[src/rtl/prog_loader_pkg.sv]
// prog_loader shared types and defaults.
// FSM state encoding, CPU reset length and default bus widths.
package prog_loader_pkg;

  localparam int ADDR_W_DEF    = 13;
  localparam int DATA_W_DEF    = 8;
  localparam int CPURST_CYCLES = 2;

  typedef enum logic [2:0] {
    IDLE,
    LOAD,
    CPURST,
    START_HI,
    START_LO,
    RUN,
    HALT
  } state_t;

endpackage

[src/rtl/prog_loader_if.sv]
// Host byte-stream handshake into the program loader.
// master = host side, slave = loader side.
interface prog_loader_if
  import prog_loader_pkg::*;
#(
  parameter int DATA_W = DATA_W_DEF
);

  logic              byteValid;
  logic              byteReady;
  logic              byteLast;
  logic [DATA_W-1:0] byteData;

  modport master (
    output byteValid,
    output byteData,
    output byteLast,
    input  byteReady
  );

  modport slave (
    input  byteValid,
    input  byteData,
    input  byteLast,
    output byteReady
  );

endinterface

[src/rtl/prog_loader_run_timer.sv]
// loader_run_timer: 16-bit run budget counter.
// expire flags the final budgeted cycle; a zero budget never expires.
module loader_run_timer (
  input  logic        clk,
  input  logic        rst,
  input  logic        clear,
  input  logic        en,
  input  logic [15:0] budget,
  output logic        expire
);

  logic [15:0] cnt;

  always_ff @(posedge clk or negedge rst) begin
    if (!rst) begin
      cnt <= '0;
    end else if (clear) begin
      cnt <= '0;
    end else if (en) begin
      cnt <= cnt + 16'd1;
    end
  end

  assign expire = en && (budget != 16'd0)
               && (cnt == budget - 16'd1);

endmodule

[src/rtl/prog_loader.sv]
// prog_loader: streams an image into program memory, then starts and times a CPU run.
// Define PROG_LOADER_CHECKSUM_EN to keep a modulo-2^DATA_W sum of written bytes.
module prog_loader
  import prog_loader_pkg::*;
#(
  parameter int ADDR_W    = ADDR_W_DEF,
  parameter int DATA_W    = DATA_W_DEF,
  parameter int START_TMO = 4
) (
  input  logic              clk,
  input  logic              rst,
  prog_loader_if.slave      host,
  input  logic [15:0]       runCycles,
  input  logic              abort,
  output logic [ADDR_W-1:0] memAddress,
  output logic [DATA_W-1:0] memWriteData,
  output logic              memWriteEn,
  output logic              cpuStart,
  output logic              cpuRstOut,
  input  logic              cpuDone,
  output logic              busy,
  output logic              finished,
  output logic              error,
  output logic [DATA_W-1:0] checksum
);

  state_t            state;
  state_t            state_n;
  // top bit marks a completely filled memory
  logic [ADDR_W:0]   addr;
  logic [7:0]        wcnt;
  logic [15:0]       budget;
  logic              hs;
  logic              full;
  logic              wr;
  logic              set_err;
  logic              clr_err;
  logic              latch;
  logic              expire;

  assign hs   = host.byteValid && host.byteReady;
  assign full = addr[ADDR_W];

  loader_run_timer u_timer (
    .clk    (clk),
    .rst    (rst),
    .clear  (state != RUN),
    .en     (state == RUN),
    .budget (budget),
    .expire (expire)
  );

  always_comb begin
    state_n = state;
    wr      = 1'b0;
    set_err = 1'b0;
    clr_err = 1'b0;
    latch   = 1'b0;
    unique case (state)
      IDLE: begin
        if (hs) begin
          clr_err = 1'b1;
          wr      = 1'b1;
          latch   = host.byteLast;
          state_n = host.byteLast ? CPURST : LOAD;
        end
      end
      LOAD: begin
        if (abort) begin
          state_n = HALT;
        end else if (hs && full) begin
          set_err = 1'b1;
          state_n = HALT;
        end else if (hs) begin
          wr      = 1'b1;
          latch   = host.byteLast;
          state_n = host.byteLast ? CPURST : LOAD;
        end
      end
      CPURST: begin
        if (abort) begin
          state_n = HALT;
        end else if (wcnt == 8'(CPURST_CYCLES - 1)) begin
          state_n = START_HI;
        end
      end
      START_HI: begin
        if (abort) begin
          state_n = HALT;
        end else if (!cpuDone) begin
          state_n = START_LO;
        end else if (wcnt == 8'(START_TMO - 1)) begin
          set_err = 1'b1;
          state_n = HALT;
        end
      end
      START_LO: state_n = abort ? HALT : RUN;
      RUN: begin
        if (abort || expire) begin
          state_n = HALT;
        end
      end
      HALT:    state_n = IDLE;
      default: state_n = IDLE;
    endcase
  end

  always_ff @(posedge clk or negedge rst) begin
    if (!rst) begin
      state          <= IDLE;
      addr           <= '0;
      wcnt           <= '0;
      budget         <= '0;
      error          <= 1'b0;
      host.byteReady <= 1'b0;
      busy           <= 1'b0;
      cpuStart       <= 1'b0;
      cpuRstOut      <= 1'b1;
      finished       <= 1'b0;
      memWriteEn     <= 1'b0;
      memAddress     <= '0;
      memWriteData   <= '0;
    end else begin
      state <= state_n;
      wcnt  <= (state_n != state) ? 8'd0 : wcnt + 8'd1;
      if (state == HALT) begin
        addr <= '0;
      end else if (wr) begin
        addr <= addr + {{ADDR_W{1'b0}}, 1'b1};
      end
      if (latch) begin
        budget <= runCycles;
      end
      if (clr_err) begin
        error <= 1'b0;
      end else if (set_err) begin
        error <= 1'b1;
      end
      memWriteEn <= wr;
      if (wr) begin
        memAddress   <= addr[ADDR_W-1:0];
        memWriteData <= host.byteData;
      end
      // outputs registered from the next state so they line up with it
      host.byteReady <= (state_n == IDLE) || (state_n == LOAD);
      busy           <= state_n != IDLE;
      cpuStart       <= state_n == START_HI;
      cpuRstOut      <= (state_n == CPURST) || (state_n == HALT);
      finished       <= state_n == HALT;
    end
  end

`ifdef PROG_LOADER_CHECKSUM_EN
  logic [DATA_W-1:0] sum;

  always_ff @(posedge clk or negedge rst) begin
    if (!rst) begin
      sum <= '0;
    end else if (wr) begin
      sum <= (state == IDLE) ? host.byteData : sum + host.byteData;
    end
  end

  assign checksum = sum;
`else
  assign checksum = '0;
`endif

endmodule

[src/flat_wrapper.sv]
// flat-port wrapper written by rule: the top's interface ports become plain ports
module prog_loader_flat import prog_loader_pkg::*;
#(
  parameter int ADDR_W    = ADDR_W_DEF,
  parameter int DATA_W    = DATA_W_DEF,
  parameter int START_TMO = 4
)
  (clk, rst, runCycles, abort, memAddress, memWriteData, memWriteEn, cpuStart, cpuRstOut, cpuDone, busy, finished, error, checksum, host_byteValid, host_byteData, host_byteLast, host_byteReady);
  prog_loader_if #(.DATA_W(DATA_W)) host_i ();
  input  logic clk;
  input  logic rst;
  input  logic [15:0] runCycles;
  input  logic abort;
  output logic [ADDR_W-1:0] memAddress;
  output logic [DATA_W-1:0] memWriteData;
  output logic memWriteEn;
  output logic cpuStart;
  output logic cpuRstOut;
  input  logic cpuDone;
  output logic busy;
  output logic finished;
  output logic error;
  output logic [DATA_W-1:0] checksum;
  input wire logic [$bits(host_i.byteValid)-1:0] host_byteValid;
  input wire logic [$bits(host_i.byteData)-1:0] host_byteData;
  input wire logic [$bits(host_i.byteLast)-1:0] host_byteLast;
  output wire logic [$bits(host_i.byteReady)-1:0] host_byteReady;
  assign host_i.byteValid = host_byteValid;
  assign host_i.byteData = host_byteData;
  assign host_i.byteLast = host_byteLast;
  assign host_byteReady = host_i.byteReady;
  prog_loader #(.ADDR_W(ADDR_W), .DATA_W(DATA_W), .START_TMO(START_TMO)) u_core (.clk(clk), .rst(rst), .host(host_i), .runCycles(runCycles), .abort(abort), .memAddress(memAddress), .memWriteData(memWriteData), .memWriteEn(memWriteEn), .cpuStart(cpuStart), .cpuRstOut(cpuRstOut), .cpuDone(cpuDone), .busy(busy), .finished(finished), .error(error), .checksum(checksum));
endmodule
[config.mk]
export PLATFORM = ihp-sg13g2
export DESIGN_NAME = prog_loader_flat
export DESIGN_NICKNAME = d
export VERILOG_FILES = /design/src/rtl/prog_loader_pkg.sv /design/src/rtl/prog_loader_if.sv /design/src/rtl/prog_loader_run_timer.sv /design/src/rtl/prog_loader.sv /design/src/flat_wrapper.sv
export SDC_FILE = /design/constraint.sdc
export NUM_CORES = 1
export LEC_CHECK = 0
export ABC_AREA = 0
export BUFFER_PORTS_ARGS = -buffer_cell sg13g2_buf_2
export CORE_MARGIN = 20
export CORE_UTILIZATION = 45
export DETAILED_ROUTE_END_ITERATION = 12
export HOLD_SLACK_MARGIN = 0.02
export PLACE_DENSITY = 0.74
export SYNTH_ARGS = -nofsm -noshare
export SYNTH_HDL_FRONTEND = slang
export SYNTH_SLANG_ARGS = --single-unit
[constraint.sdc]
create_clock -name clk -period 1.85 [get_ports clk]
set_clock_uncertainty 0.2 [all_clocks]
set_input_delay 0.2775 -clock clk [delete_from_list [all_inputs] [get_ports clk]]
set_output_delay 0.2775 -clock clk [all_outputs]
set_load 0.01 [all_outputs]
### Word level (Yosys, flattened, before mapping)

Index checks and enable logic that the tools add are counted.

* bits in registers: 85
* bits of input ports: 30
* logic and storage cells: 81

* add/sub/neg operators: 4
* eq/ne operators: 15
* mux-type cells: 34
* reductions and logical operators: 14

Operator list (number)
* 16-bit 2-to-1 mux: 2
* 14-bit 2-to-1 mux: 2
* 3-bit 2-to-1 mux: 9
* 3-bit case mux with 6 select lines: 1
* 16-bit by 1-bit adder with 16-bit output (second input constant): 1
* 16-bit == test: 1
* 16-bit nonzero test: 1
* 16-bit by 1-bit subtractor with 16-bit output (second input constant): 1
* 14-bit by 1-bit adder with 14-bit output (second input constant): 1
* 1-bit 2-to-1 mux: 14
* 3-bit by 2-bit == test with 1-bit output (second input constant): 4
* 3-bit == test (second input constant): 4
* 8-bit by 1-bit adder with 8-bit output (second input constant): 1
* 8-bit by 1-bit == test with 1-bit output (second input constant): 1
* 8-bit by 2-bit == test with 1-bit output (second input constant): 1
* 8-bit 2-to-1 mux: 1
* 3-bit by 1-bit == test with 1-bit output (second input constant): 2
* 3-bit zero test: 2
* 1-bit case mux with 2 select lines: 3
* 2-bit nonzero test: 3
* 1-bit logical AND: 4
* 2-bit 2-to-1 mux: 2
* 1-bit logical OR: 3
* 3-bit inequality test: 1
* other kinds (2): 2

### Longest topological paths before layout

Gate-level depths: netlist of run 1.

* word-level depth: 8
* gate-level depth with buffers: 9

### By module

From an unflattened synthesis of run 1, not the netlist that was laid out.

* cell total of the unflattened synthesis: 411
* area total of the unflattened synthesis: 7847.1 um^2

Modules (own cells, without submodules)
* prog_loader: instances 1, cells an instance 262, area each 5635.5 um^2, seq. area each 3380.2 um^2
* loader_run_timer: instances 1, cells an instance 149, area each 2211.6 um^2, seq. area each 783.8 um^2

### Least setup slack after synthesis of run 1

No wires, ideal clock.

* kind: input to register
* from: input abort
* to: register u_core.addr[12]
* data arrival time: 1.305 ns
* required time: 1.528 ns
* slack: 0.223 ns
* cell stages on the path: 9
* path buffers: 3
* cell sequence: buf_4 o21ai_1 and4_1 buf_2 and2_1 buf_2 and4_1 and2_1 mux2_1

* word-level cells in the longest chain between the ends: 3

Ends and longest elaborated chain
* start, declared: RTL line flat_wrapper.sv:13 `input logic abort;`
* 1-bit 2-to-1 mux: RTL line prog_loader.sv:69 `if (abort) begin`
* 1-bit case mux with 2 select lines: RTL line prog_loader.sv:59 `unique case (state)`
* 2-bit nonzero test (no source line)
* end signal, assigned: RTL line prog_loader.sv:129 `addr <= addr + {{ADDR_W{1'b0}}, 1'b1};`
* end, declared: RTL line prog_loader.sv:30 `logic [ADDR_W:0] addr;`

Every way passes these cells.
A chain may end at the register's enable or synchronous reset.

### Worst setup path after layout of run 1

* from: register u_core.budget[11]
* to: register u_core.wcnt[2]

* word-level cells in the longest chain between the ends: 8

Ends and longest elaborated chain
* start, declared: RTL line prog_loader.sv:32 `logic [15:0] budget;`
* start signal, assigned: RTL line prog_loader.sv:132 `budget <= runCycles;`
* 16-bit by 1-bit subtractor with 16-bit output or 16-bit nonzero test (tied branches): RTL line prog_loader_run_timer.sv:25, prog_loader_run_timer.sv:24
* 16-bit == test or 1-bit logical AND (tied branches): RTL line prog_loader_run_timer.sv:25, prog_loader_run_timer.sv:24
* 1-bit logical AND *: RTL line prog_loader_run_timer.sv:25 `&& (cnt == budget - 16'd1);`
* 1-bit logical OR *: RTL line prog_loader.sv:99 `if (abort || expire) begin`
* 3-bit 2-to-1 mux *: RTL line prog_loader.sv:99
* 3-bit case mux with 6 select lines *: RTL line prog_loader.sv:59
* 3-bit inequality test *: RTL line prog_loader.sv:125 `wcnt <= (state_n != state) ? 8'd0 : wcnt + 8'd1;`
* 8-bit 2-to-1 mux *: RTL line prog_loader.sv:125
* end signal, assigned: RTL line prog_loader.sv:125
* end, declared: RTL line prog_loader.sv:31 `logic [7:0] wcnt;`

Every way passes the cells marked *; elsewhere a longest branch is shown, timed or not.

==> metrics.md, run 1 <==
| Metric | Value |
|---|---|
| Htree depth | `4` |
| DRT iter0 DRCs | `140` |
| Slowest cell on the critical path | `dfrbpq_1` |
| Worst-Margin Slew | `0.345 ns` |
| Crit path buffers/inverters | `2` |
| Final period util | `96.8%` |
| CTS Buffer Depth | `2` |
| CP startpoint kind | `flop` |
| Final WL | `14100 um` |
| F_max | `0.559 GHz` |
| Core box area | `17100 um^2` |
| Crit. Startpoint | `u_core.budget[11]` |
| Initial antenna violation count | `0` |
| Status | `finished, violations left` |
| Sequential cell area fraction in the yosys report | `51.7%` |
| Tap cell count | `0` |
| Starting density of the core | `47.0%` |
| Die ar. | `30200 um^2` |
| Rel. slew slack | `86.3%` |
| Hold Crit Class | `input port to flop` |
| Violated checks | `fanout limit` |
| Root Buffer | `buf_4` |
| Via count | `3406` |
| Via density | `6.11` |
| Largest net degree at the start of global routing | `17` |
| Share of layout cells above drive strength 1 | `16.2%` |
| Max Cap Violations | `0` |
| Worst-skew pair later-pin latency | `0.33 ns` |
| Drt pass-1 iters | `4` |
| ANT cells | `0` |
| TritonCTS clock tree | `built` |
| Commonest cells after routing, fill and taps aside | `85 x dfrbpq_1, 61 x buf_2, 45 x nor2_1` |
| Worst Path Required | `1.83 ns` |
| Peak VDD IR | `5.63 mV` |
| CTS clock-pin slew for the worst setup and hold paths | `0.03 ns` |
| Cell Area, Synth | `8060 um^2` |
| First-pass GRT wire length | `22200 um` |
| Fin util | `55.4%` |
| WL per Instance | `25.3 um` |
| Synth cell types | `35` |
| Critical-path cell list | `nor4_2, nand4_1, buf_1, nor2_1, mux2_1, and4_2, buf_1, a221oi_1` |
| Critical Path Most Common Cell | `buf_1` |
| Inserted Clock Buffers | `17` |
| Vert. Die Dim | `174 um` |
| Crit path max-delay family | `simple AND/OR/NAND/NOR gates` |
| Num ports | `66` |
| Final setup violation count | `0` |
| Hold Violations, Final | `0` |
| #FFs+latches synth | `85` |
| Avg Inst Size Synth | `18.7 um^2` |
| Min Tclk post-route | `1.79 ns` |
| Placed cells | `500` |
| Metal4 Routed Length | `231 um` |
| Top_reg_cell synth | `dfrbpq_1` |
| Total GRT Usage | `6.32%` |
| Vias in the first global route | `3489` |
| Critical Setup Path Class | `flop to flop` |
| GRT overflow | `0` |
| Antenna-violating nets left | `0` |
| Post-DP HPWL | `10700 um` |
| Pwr/cell area | `613 nW/um^2` |
| Fillcell total | `893` |
| Final WS setup | `0.0600 ns` |
| Area grow syn2layout | `18.0%` |
| Nets | `578` |
| Max incr delay on CP | `0.22 ns` |
| Final instance area | `9500 um^2` |
| CTS Sinks | `85` |
| Leading cell type in the layout, fill and taps excluded | `dfrbpq_1` |
| # rows | `34` |
| Chip width | `174 um` |
| Hold_sp | `cpuDone` |
| Critical Path End Type | `flop` |
| I/O Buffers | `57` |
| Synth Warn # | `1` |
| Sum of routed wire segments on Metal2 | `7590 um` |
| Final Max Tran Viols | `0` |
| Gate Count Post-Synth | `431` |
| Critical path arrival | `1.77 ns` |
| Critical path peak fanout | `7` |
| Worst r2r src | `u_core.budget[11]` |
| DR DRC count | `0` |
| Area of placed instances | `8590 um^2` |
| Max-fanout violation count | `1` |
| Total chip power | `5.82 mW` |
| Pre-CTS setup slack | `-0.0256 ns` |
| Metal3 WL | `6290 um` |
| Non-Filler Instances | `557` |
| DR top layer | `Metal4` |
| Leakage | `538 nW` |
| Routability cong. | `0.569` |
## cell type report
type / instances / area [um^2] / share of cell area (%)
tie: 8 / 58.1 / 0.611
clock buffer: 17 / 392 / 4.12
clock inverter: 11 / 59.9 / 0.630
timing repair buffer: 127 / 1270 / 13.3
multi-input combinational: 298 / 3500 / 36.8
sequential: 85 / 4160 / 43.8
inverter: 11 / 65.3 / 0.687
## path summary, 6_finish.rpt
kind	to	slack (ns)	cells after the start
worst max-delay path	u_core.wcnt[2]	0.06	8
max in group asynchronous	u_core.u_timer.cnt[12]	0.61	4
worst max register to register	u_core.wcnt[2]	0.06	8
worst min-delay path	u_core.cpuStart	0.10	4
worst min register to register	u_core.memAddress[0]	0.11	2
min in group asynchronous	u_core.wcnt[3]	0.34	2
## per-stage QoR
step           setup TNS (ns)  hold WS, ns
5_1_grt                -0.133       0.0947
3_3_place_gp                0       0.0893
4_1_cts                     0       0.0844
3_5_place_dp           -0.102        0.102
2_1_floorplan               0       0.0814
6_report                    0        0.103
## state kept, by name, indices dropped and copies added (netlist names)
signal and flops:
u_core.cpuRstOut 1, u_core.memWriteData 8, u_core.cpuStart 1, u_core.addr 14, u_core.finished 1, u_core.budget 16
u_core.memAddress 13, u_core.busy 1, u_core.host.byteReady 1, u_core.wcnt 8, u_core.u_timer.cnt 16, u_core.error 1
u_core.memWriteEn 1, u_core.state 3
## synthesized netlist by cell type, types with 4 or more instances
| cell type | instances | area [um^2] |
|---|---|---|
| nand2b_1 | 7 | 63.5 |
| nand3b_1 | 6 | 76.2 |
| nor2_1 | 45 | 327 |
| and3_1 | 6 | 76.2 |
| xor2_1 | 24 | 348 |
| a221oi_1 | 15 | 218 |
| a22oi_1 | 4 | 43.4 |
| a21o_1 | 4 | 50.8 |
| and2_1 | 11 | 99.8 |
| buf_2 | 10 | 90.7 |
| a21oi_1 | 10 | 90.7 |
| buf_1 | 21 | 152 |
| xnor2_1 | 23 | 334 |
| inv_1 | 8 | 43.5 |
| dfrbpq_1 | 85 | 4160 |
| or2_1 | 4 | 36.3 |
| nand4_1 | 10 | 109 |
| o21ai_1 | 8 | 72.6 |
| nand2_1 | 25 | 181 |
| nand3_1 | 17 | 154 |
| mux2_1 | 41 | 744 |
| and4_1 | 9 | 131 |
| nor2b_1 | 7 | 63.5 |
| nor3_1 | 8 | 72.6 |
## where the power goes
part	internal (mW)	switching, mW
sequential	3.05	0.259
clock	0.669	0.471
combinational	0.684	0.688
## routing by layer
metal / up-vias / GRT usage, %
Metal1: 1786 / -
Metal2: 1563 / 15.9
Metal4: 0 / 0
Metal5: - / 0
Metal3: 57 / 10.0
## cell families (layout without fill, tap and decap cells)
kind of cell / Yosys count / in the layout / share of synthesized area, %
muxes: 41 / 41 / 9.23
buffers and inverters: 47 / 166 / 4.96
xor gates and xnor gates: 47 / 47 / 8.47
other: 1 / 8 / 0.0901
AOI/OAI and AO/OA: 41 / 41 / 5.90
DFF: 85 / 85 / 51.7
and+or+nand+nor: 169 / 169 / 19.7
## what timing repair did
action / 4_1_cts / 5_1_grt
hold buffers: 26 / 0
gates cloned: 0 / 0
endpoints found under the setup margin: 6 / 10
hold endpoints to repair: 28 / 0
setup buffers: 0 / 3
pin swaps: 0 / 3
gates resized for setup: 1 / 0
## worst min-delay path, delay by kind of cell
family,cells,cell delay [ns]
AOI/OAI and AO/OA,1,0.09
buffers and inverters,2,0.16
and+or+nand+nor,1,0.05
No activity file was read; power rests on OpenSTA's default activity.
==> run 2, diff against run 1 <==
- BUFFER_PORTS_ARGS: -buffer_cell sg13g2_buf_2 -> default
- DONT_BUFFER_PORTS: default -> 1
- PLACE_DENSITY: 0.74 -> 0.7
==> run 2 against run 1 <==
The run ends with hold timing, fanout limit unresolved. Critical path depth fell by 1. Power fell by 2.5%. Hold slack lost 0.25 ns. Sequential power rose by 2%. Wire length down 4.1%.
==> metrics.md, run 2 (same netlist as run 1, synthesis figures left out) <==
| Metric | Value |
|---|---|
| Worst-skew pair later-pin latency | `0.34 ns` |
| Final Max Tran Viols | `0` |
| Max Cap Violations | `0` |
| CTS Sinks | `85` |
| Die ar. | `30200 um^2` |
| Commonest cells after routing, fill and taps aside | `85 x dfrbpq_1, 45 x nor2_1, 41 x mux2_1` |
| Starting density of the core | `47.0%` |
| Chip width | `174 um` |
| I/O Buffers | `0` |
| Inserted Clock Buffers | `17` |
| Peak VDD IR | `7.20 mV` |
| Largest registers | `u_core.budget: 16 flops, u_core.u_timer.cnt: 16 flops, u_core.addr: 14 flops` |
| Total GRT Usage | `6.19%` |
| Critical path arrival | `1.73 ns` |
| Hold Violations, Final | `85` |
| CTS Buffer Depth | `2` |
| Leakage | `571 nW` |
| Htree depth | `4` |
| DR DRC count | `0` |
| Hold Crit Class | `input port to asynchronous set/reset pin` |
| Via density | `6.53` |
| Initial antenna violation count | `0` |
| Min Tclk post-route | `1.71 ns` |
| # rows | `34` |
| Drt pass-1 iters | `4` |
| Final setup violation count | `0` |
| Fillcell total | `930` |
| ANT cells | `0` |
| First-pass GRT wire length | `21500 um` |
| Leading cell type in the layout, fill and taps excluded | `dfrbpq_1` |
| Final period util | `92.5%` |
| Fin util | `51.5%` |
| WL per Instance | `28.3 um` |
| Critical path peak fanout | `8` |
| DRT iter0 DRCs | `136` |
| RSZ-0062 raised after global routing | `false` |
| Routability cong. | `0.550` |
| Tap cell count | `0` |
| Critical-path cell list | `nor3_2, nand4_1, and2_1, nor4_2, and4_2, buf_2, a21o_1` |
| Slowest cell on the critical path | `dfrbpq_1` |
| F_max | `0.585 GHz` |
| Pwr/cell area | `643 nW/um^2` |
| Via count | `3119` |
| Antenna-violating nets left | `0` |
| Vias in the first global route | `3200` |
| Core box area | `17100 um^2` |
| Pre-CTS setup slack | `0.102 ns` |
| Vert. Die Dim | `174 um` |
| TritonCTS clock tree | `built` |
| Area grow syn2layout | `9.64%` |
| Max incr delay on CP | `0.24 ns` |
| Violated checks | `hold timing, fanout limit` |
| Critical Setup Path Class | `flop to flop` |
| Setup TNS | `0 ns` |
| Final WL | `13500 um` |
| Final WS setup | `0.139 ns` |
| Critical Path End Type | `flop` |
| Worst-Margin Slew | `0.372 ns` |
| Post-DP HPWL | `9630 um` |
| Final instance area | `8830 um^2` |
| Hold slack | `-0.147 ns` |
| Area of placed instances | `7920 um^2` |
| Num ports | `66` |
| Root Buffer | `buf_4` |
| Largest net degree at the start of global routing | `86` |
| CP startpoint kind | `flop` |
| # hold bufs at CTS | `27` |
| Share of layout cells above drive strength 1 | `6.49%` |
| GRT overflow | `0` |
| Max-fanout violation count | `1` |
| Rel. slew slack | `85.1%` |
| Worst Path Required | `1.87 ns` |
| Status | `finished, violations left` |
| CTS clock-pin slew for the worst setup and hold paths | `0.03 ns` |
| Nets | `499` |
-- run 2: cell types whose count changed in the layout (fill, tap and decap cells not counted) --
cell           before  now
buf_1              40   19
buf_2              61    2
dlygate4sd3_1      26   27
-- run 2: metrics by stage --
| step | instances | power [mW] |
|---|---|---|
| floorplan | 438 | 4.23 |
| global placement | 422 | 4.44 |
| detailed placement | 422 | 4.49 |
| CTS | 477 | 5.70 |
| global route | 478 | 5.95 |
| finish | 478 | 5.68 |
-- run 2: cell type report --
type / count / area (um^2) / share of cell area, %
clock buffer: 17 / 392 / 4.44
clock inverter: 11 / 59.9 / 0.678
inverter: 11 / 65.3 / 0.740
multi-input combinational: 298 / 3500 / 39.6
sequential: 85 / 4160 / 47.1
tie: 8 / 58.1 / 0.657
timing repair buffer: 48 / 597 / 6.76
-- run 2: final timing paths --
| check | startpoint | endpoint | slack [ns] | cells after the start |
|---|---|---|---|---|
| min in group clk | abort | u_core.state[2] | 0.05 | 3 |
| max reg2reg | u_core.budget[1] | u_core.finished | 0.14 | 7 |
| min | rst | u_core.wcnt[3] | -0.15 | 0 |
| min reg2reg | u_core.u_timer.cnt[0] | u_core.u_timer.cnt[0] | 0.13 | 1 |
| max in group asynchronous | rst | u_core.budget[10] | 1.49 | 0 |
| max | u_core.budget[1] | u_core.finished | 0.14 | 7 |
-- run 2: layer usage --
metal	routed length, um	vias up	global-route usage [%]
Metal1	-	1625	-
Metal2	7470	1450	16.0
Metal3	5870	44	9.51
Metal4	198	0	0
Metal5	0	-	0
-- run 2: critical path, delay by kind of cell, from the launching register on --
| kind | cells | cell delay, ns |
|---|---|---|
| and+or+nand+nor | 5 | 0.89 |
| DFF | 1 | 0.24 |
| buffers and inverters | 1 | 0.14 |
| AOI/OAI and AO/OA | 1 | 0.12 |
-- run 2: timing repair --
action                                  in CTS  in global routing
setup buffers                                0                  1
endpoints found under the setup margin       0                  8
resized for setup                            0                  1
endpoints found under the hold margin      112                 85
-- run 2: power breakdown --
| part | switching [mW] | internal [mW] |
|---|---|---|
| clock network | 0.486 | 0.670 |
| logic | 0.571 | 0.590 |
| registers | 0.309 | 3.05 |
| total | 1.37 | 4.31 |
==> run 3, diff against run 2 <==
- ABC_AREA: 0 -> 1
==> run 3 against run 2 <==
Sequential share of layout area is 2.8 points lower. Die area shrank 4.5%. Critical path type unchanged. Power increased by 6.3%. Via count up 8.4%. The flow finishes with violations (hold timing, fanout limit, setup timing). Hold slack lost 0.0033 ns. Largest power group unchanged. Global-route usage grew 0.45 points. Non-clock buffer count grew 70. Area after synthesis down 5.8%. Maximum frequency decreased by 19%.
==> metrics.md, run 3 <==
| Metric | Value |
|---|---|
| Status | `finished, violations left` |
| Violated checks | `hold timing, fanout limit, setup timing` |
| Area of placed instances | `8130 um^2` |
| Num ports | `66` |
| Critical Path End Type | `flop` |
| Largest registers | `u_core.budget: 16 flops, u_core.u_timer.cnt: 16 flops, u_core.addr: 14 flops` |
| Final setup violation count | `17` |
| Final WL | `13600 um` |
| Drt pass-1 iters | `4` |
| Cell Area, Synth | `7590 um^2` |
| Initial antenna violation count | `0` |
| Final period util | `114%` |
| Vert. Die Dim | `170 um` |
| Core box area | `16200 um^2` |
| Top-count cell post-synth | `dfrbpq_1` |
| Metal2 usage | `16.5%` |
| Commonest cells after routing, fill and taps aside | `83 x dfrbpq_1, 75 x buf_1, 58 x inv_1` |
| Metal4 GRT Util | `0.255%` |
| Total GRT Usage | `6.63%` |
| # rows | `33` |
| WL per Instance | `22.4 um` |
| Largest net degree at the start of global routing | `86` |
| Sequential cell area fraction in the yosys report | `54.9%` |
| Post-synth top area share | `54.9%` |
| Critical path peak fanout | `8` |
| CTS Sinks | `85` |
| Layer with the highest usage | `Metal2` |
| Fillcell total | `836` |
| Peak VDD IR | `6.53 mV` |
| Root Buffer | `buf_4` |
| Antenna-violating nets left | `0` |
| Hold slack | `-0.151 ns` |
| Area grow syn2layout | `24.0%` |
| DR DRC count | `0` |
| Htree depth | `4` |
| Worst-Margin Slew | `0.312 ns` |
| Avg Inst Size Synth | `16.2 um^2` |
| Gate Count Post-Synth | `468` |
| Tap cell count | `0` |
| Routability cong. | `0.515` |
| Largest area contributor in the synthesized netlist | `dfrbpq_1` |
| CTS Buffer Depth | `2` |
| Hold Violations, Final | `85` |
| Final instance area | `9400 um^2` |
| Leading cell type in the layout, fill and taps excluded | `dfrbpq_1` |
| Leakage | `483 nW` |
| Worst Path Required | `1.86 ns` |
| Max-fanout violation count | `1` |
| Via count | `3381` |
| # hold bufs at CTS | `29` |
| Via density | `5.57` |
| Starting density of the core | `46.9%` |
| Pwr/cell area | `642 nW/um^2` |
| ANT cells | `0` |
| Final Max Tran Viols | `0` |
| Inserted Clock Buffers | `17` |
| Critical Setup Path Class | `flop to flop` |
| RSZ-0062 raised after global routing | `true` |
| CTS clock-pin slew for the worst setup and hold paths | `0.04 ns` |
| Hold Crit Class | `input port to asynchronous set/reset pin` |
| Synth cell types | `23` |
| #FFs+latches synth | `85` |
| Synth Warn # | `1` |
| Top_reg_cell synth | `dfrbpq_1` |
| Die ar. | `28800 um^2` |
| Share of layout cells above drive strength 1 | `20.9%` |
| Min Tclk post-route | `2.11 ns` |
| Chip width | `170 um` |
| Setup TNS | `-2.89 ns` |
| CP startpoint kind | `flop` |
| Synth area leaders | `dfrbpq_1 55%, nor2_1 6.7%, nand2_1 5.9%` |
| Worst-skew pair later-pin latency | `0.34 ns` |
| DRT iter0 DRCs | `128` |
| First-pass GRT wire length | `21900 um` |
| GRT overflow | `0` |
| Max Cap Violations | `0` |
| Vias in the first global route | `3597` |
| Synth cell count leaders | `85 x dfrbpq_1, 70 x nor2_1, 62 x nand2_1, 56 x inv_1, 35 x nor3_1` |
| Final WS setup | `-0.264 ns` |
| Global Route Metal3 Usage | `10.5%` |
| Critical path arrival | `2.12 ns` |
| Rel. slew slack | `87.5%` |
| I/O Buffers | `0` |
| TritonCTS clock tree | `built` |
| Post-DP HPWL | `9600 um` |
| F_max | `0.473 GHz` |
| Nets | `624` |
-- run 3: final cells by class --
cell class / count / area (um^2) / area share (%)
Tie cell: 8 / 58.1 / 0.617
Multi-Input combinational cell: 307 / 3140 / 33.4
Timing Repair Buffer: 118 / 1220 / 12.9
Clock buffer: 21 / 421 / 4.48
Inverter: 57 / 339 / 3.61
Sequential cell: 85 / 4170 / 44.3
Clock inverter: 11 / 59.9 / 0.637
-- run 3: logic make-up (layout without fill, tap and decap cells) --
logic type,after synthesis,after routing,share of synthesized area [%]
DFF,85,85,54.9
AOI/OAI and AO/OA,32,32,3.90
muxes,19,19,4.54
xor gates and xnor gates,19,19,3.64
buffers and inverters,75,207,6.03
other,1,8,0.0957
and+or+nand+nor,237,237,26.9
-- run 3: critical path, stage by stage (launching register included) --
cell and delay, ns:
dfrbpq_2 0.19, nor2_2 0.08, nand4_1 0.15, nor3_2 0.11, nand4_1 0.18, nor3_2 0.20
nand2_2 0.11, nand2_2 0.06, nand2_2 0.05, nand2_2 0.03, nand2_2 0.04, nor2_2 0.06
nand2_2 0.06, nand3_1 0.06, nand2_2 0.06, nand2_2 0.03, nand3_1 0.10, buf_8 0.12
nor3_2 0.07
-- run 3: path summary, 6_finish.rpt --
path | start | to | slack, ns | depth (start not counted)
setup / recovery | u_core.budget[1] | u_core.wcnt[3] | -0.26 | 18
setup reg to reg | u_core.budget[1] | u_core.wcnt[3] | -0.26 | 18
hold / removal | rst | u_core.memWriteData[5] | -0.15 | 0
max in group asynchronous | rst | u_core.budget[5] | 1.55 | 0
hold reg to reg | u_core.u_timer.cnt[14] | u_core.u_timer.cnt[14] | 0.11 | 1
min in group clk | abort | u_core.memAddress[0] | 0.08 | 6
-- run 3: what timing repair did --
item | 4_1_cts | 5_1_grt
pin swaps | 11 | 5
setup buffers | 21 | 7
resized for setup | 18 | 39
endpoints found under the hold margin | 112 | 85
endpoints found under the setup margin | 21 | 45
-- run 3: power by group --
part	switching (mW)	internal (mW)
Sequential	0.237	3.09
Combinational	0.787	0.715
Clock	0.509	0.694
Total	1.53	4.50
-- run 3: per-layer routing --
layer / wire length (um) / share of wire (%)
Metal5: 0 / 0
Metal3: 5910 / 43
Metal2: 7440 / 55
Metal4: 275 / 2.0
-- run 3: metrics by stage --
step	std cells	hold WS (ns)	worst slack (ns)	util (%)	power, mW
3_5_place_dp	531	0.0965	-0.257	50.3	4.64
5_1_grt	607	-0.150	-0.443	58.2	6.33
3_3_place_gp	531	0.0930	-0.162	50.3	4.59
2_1_floorplan	475	0.0697	-0.244	-	4.18
4_1_cts	613	-0.128	-0.215	57.6	6.01
6_report	607	-0.151	-0.264	58.2	6.04
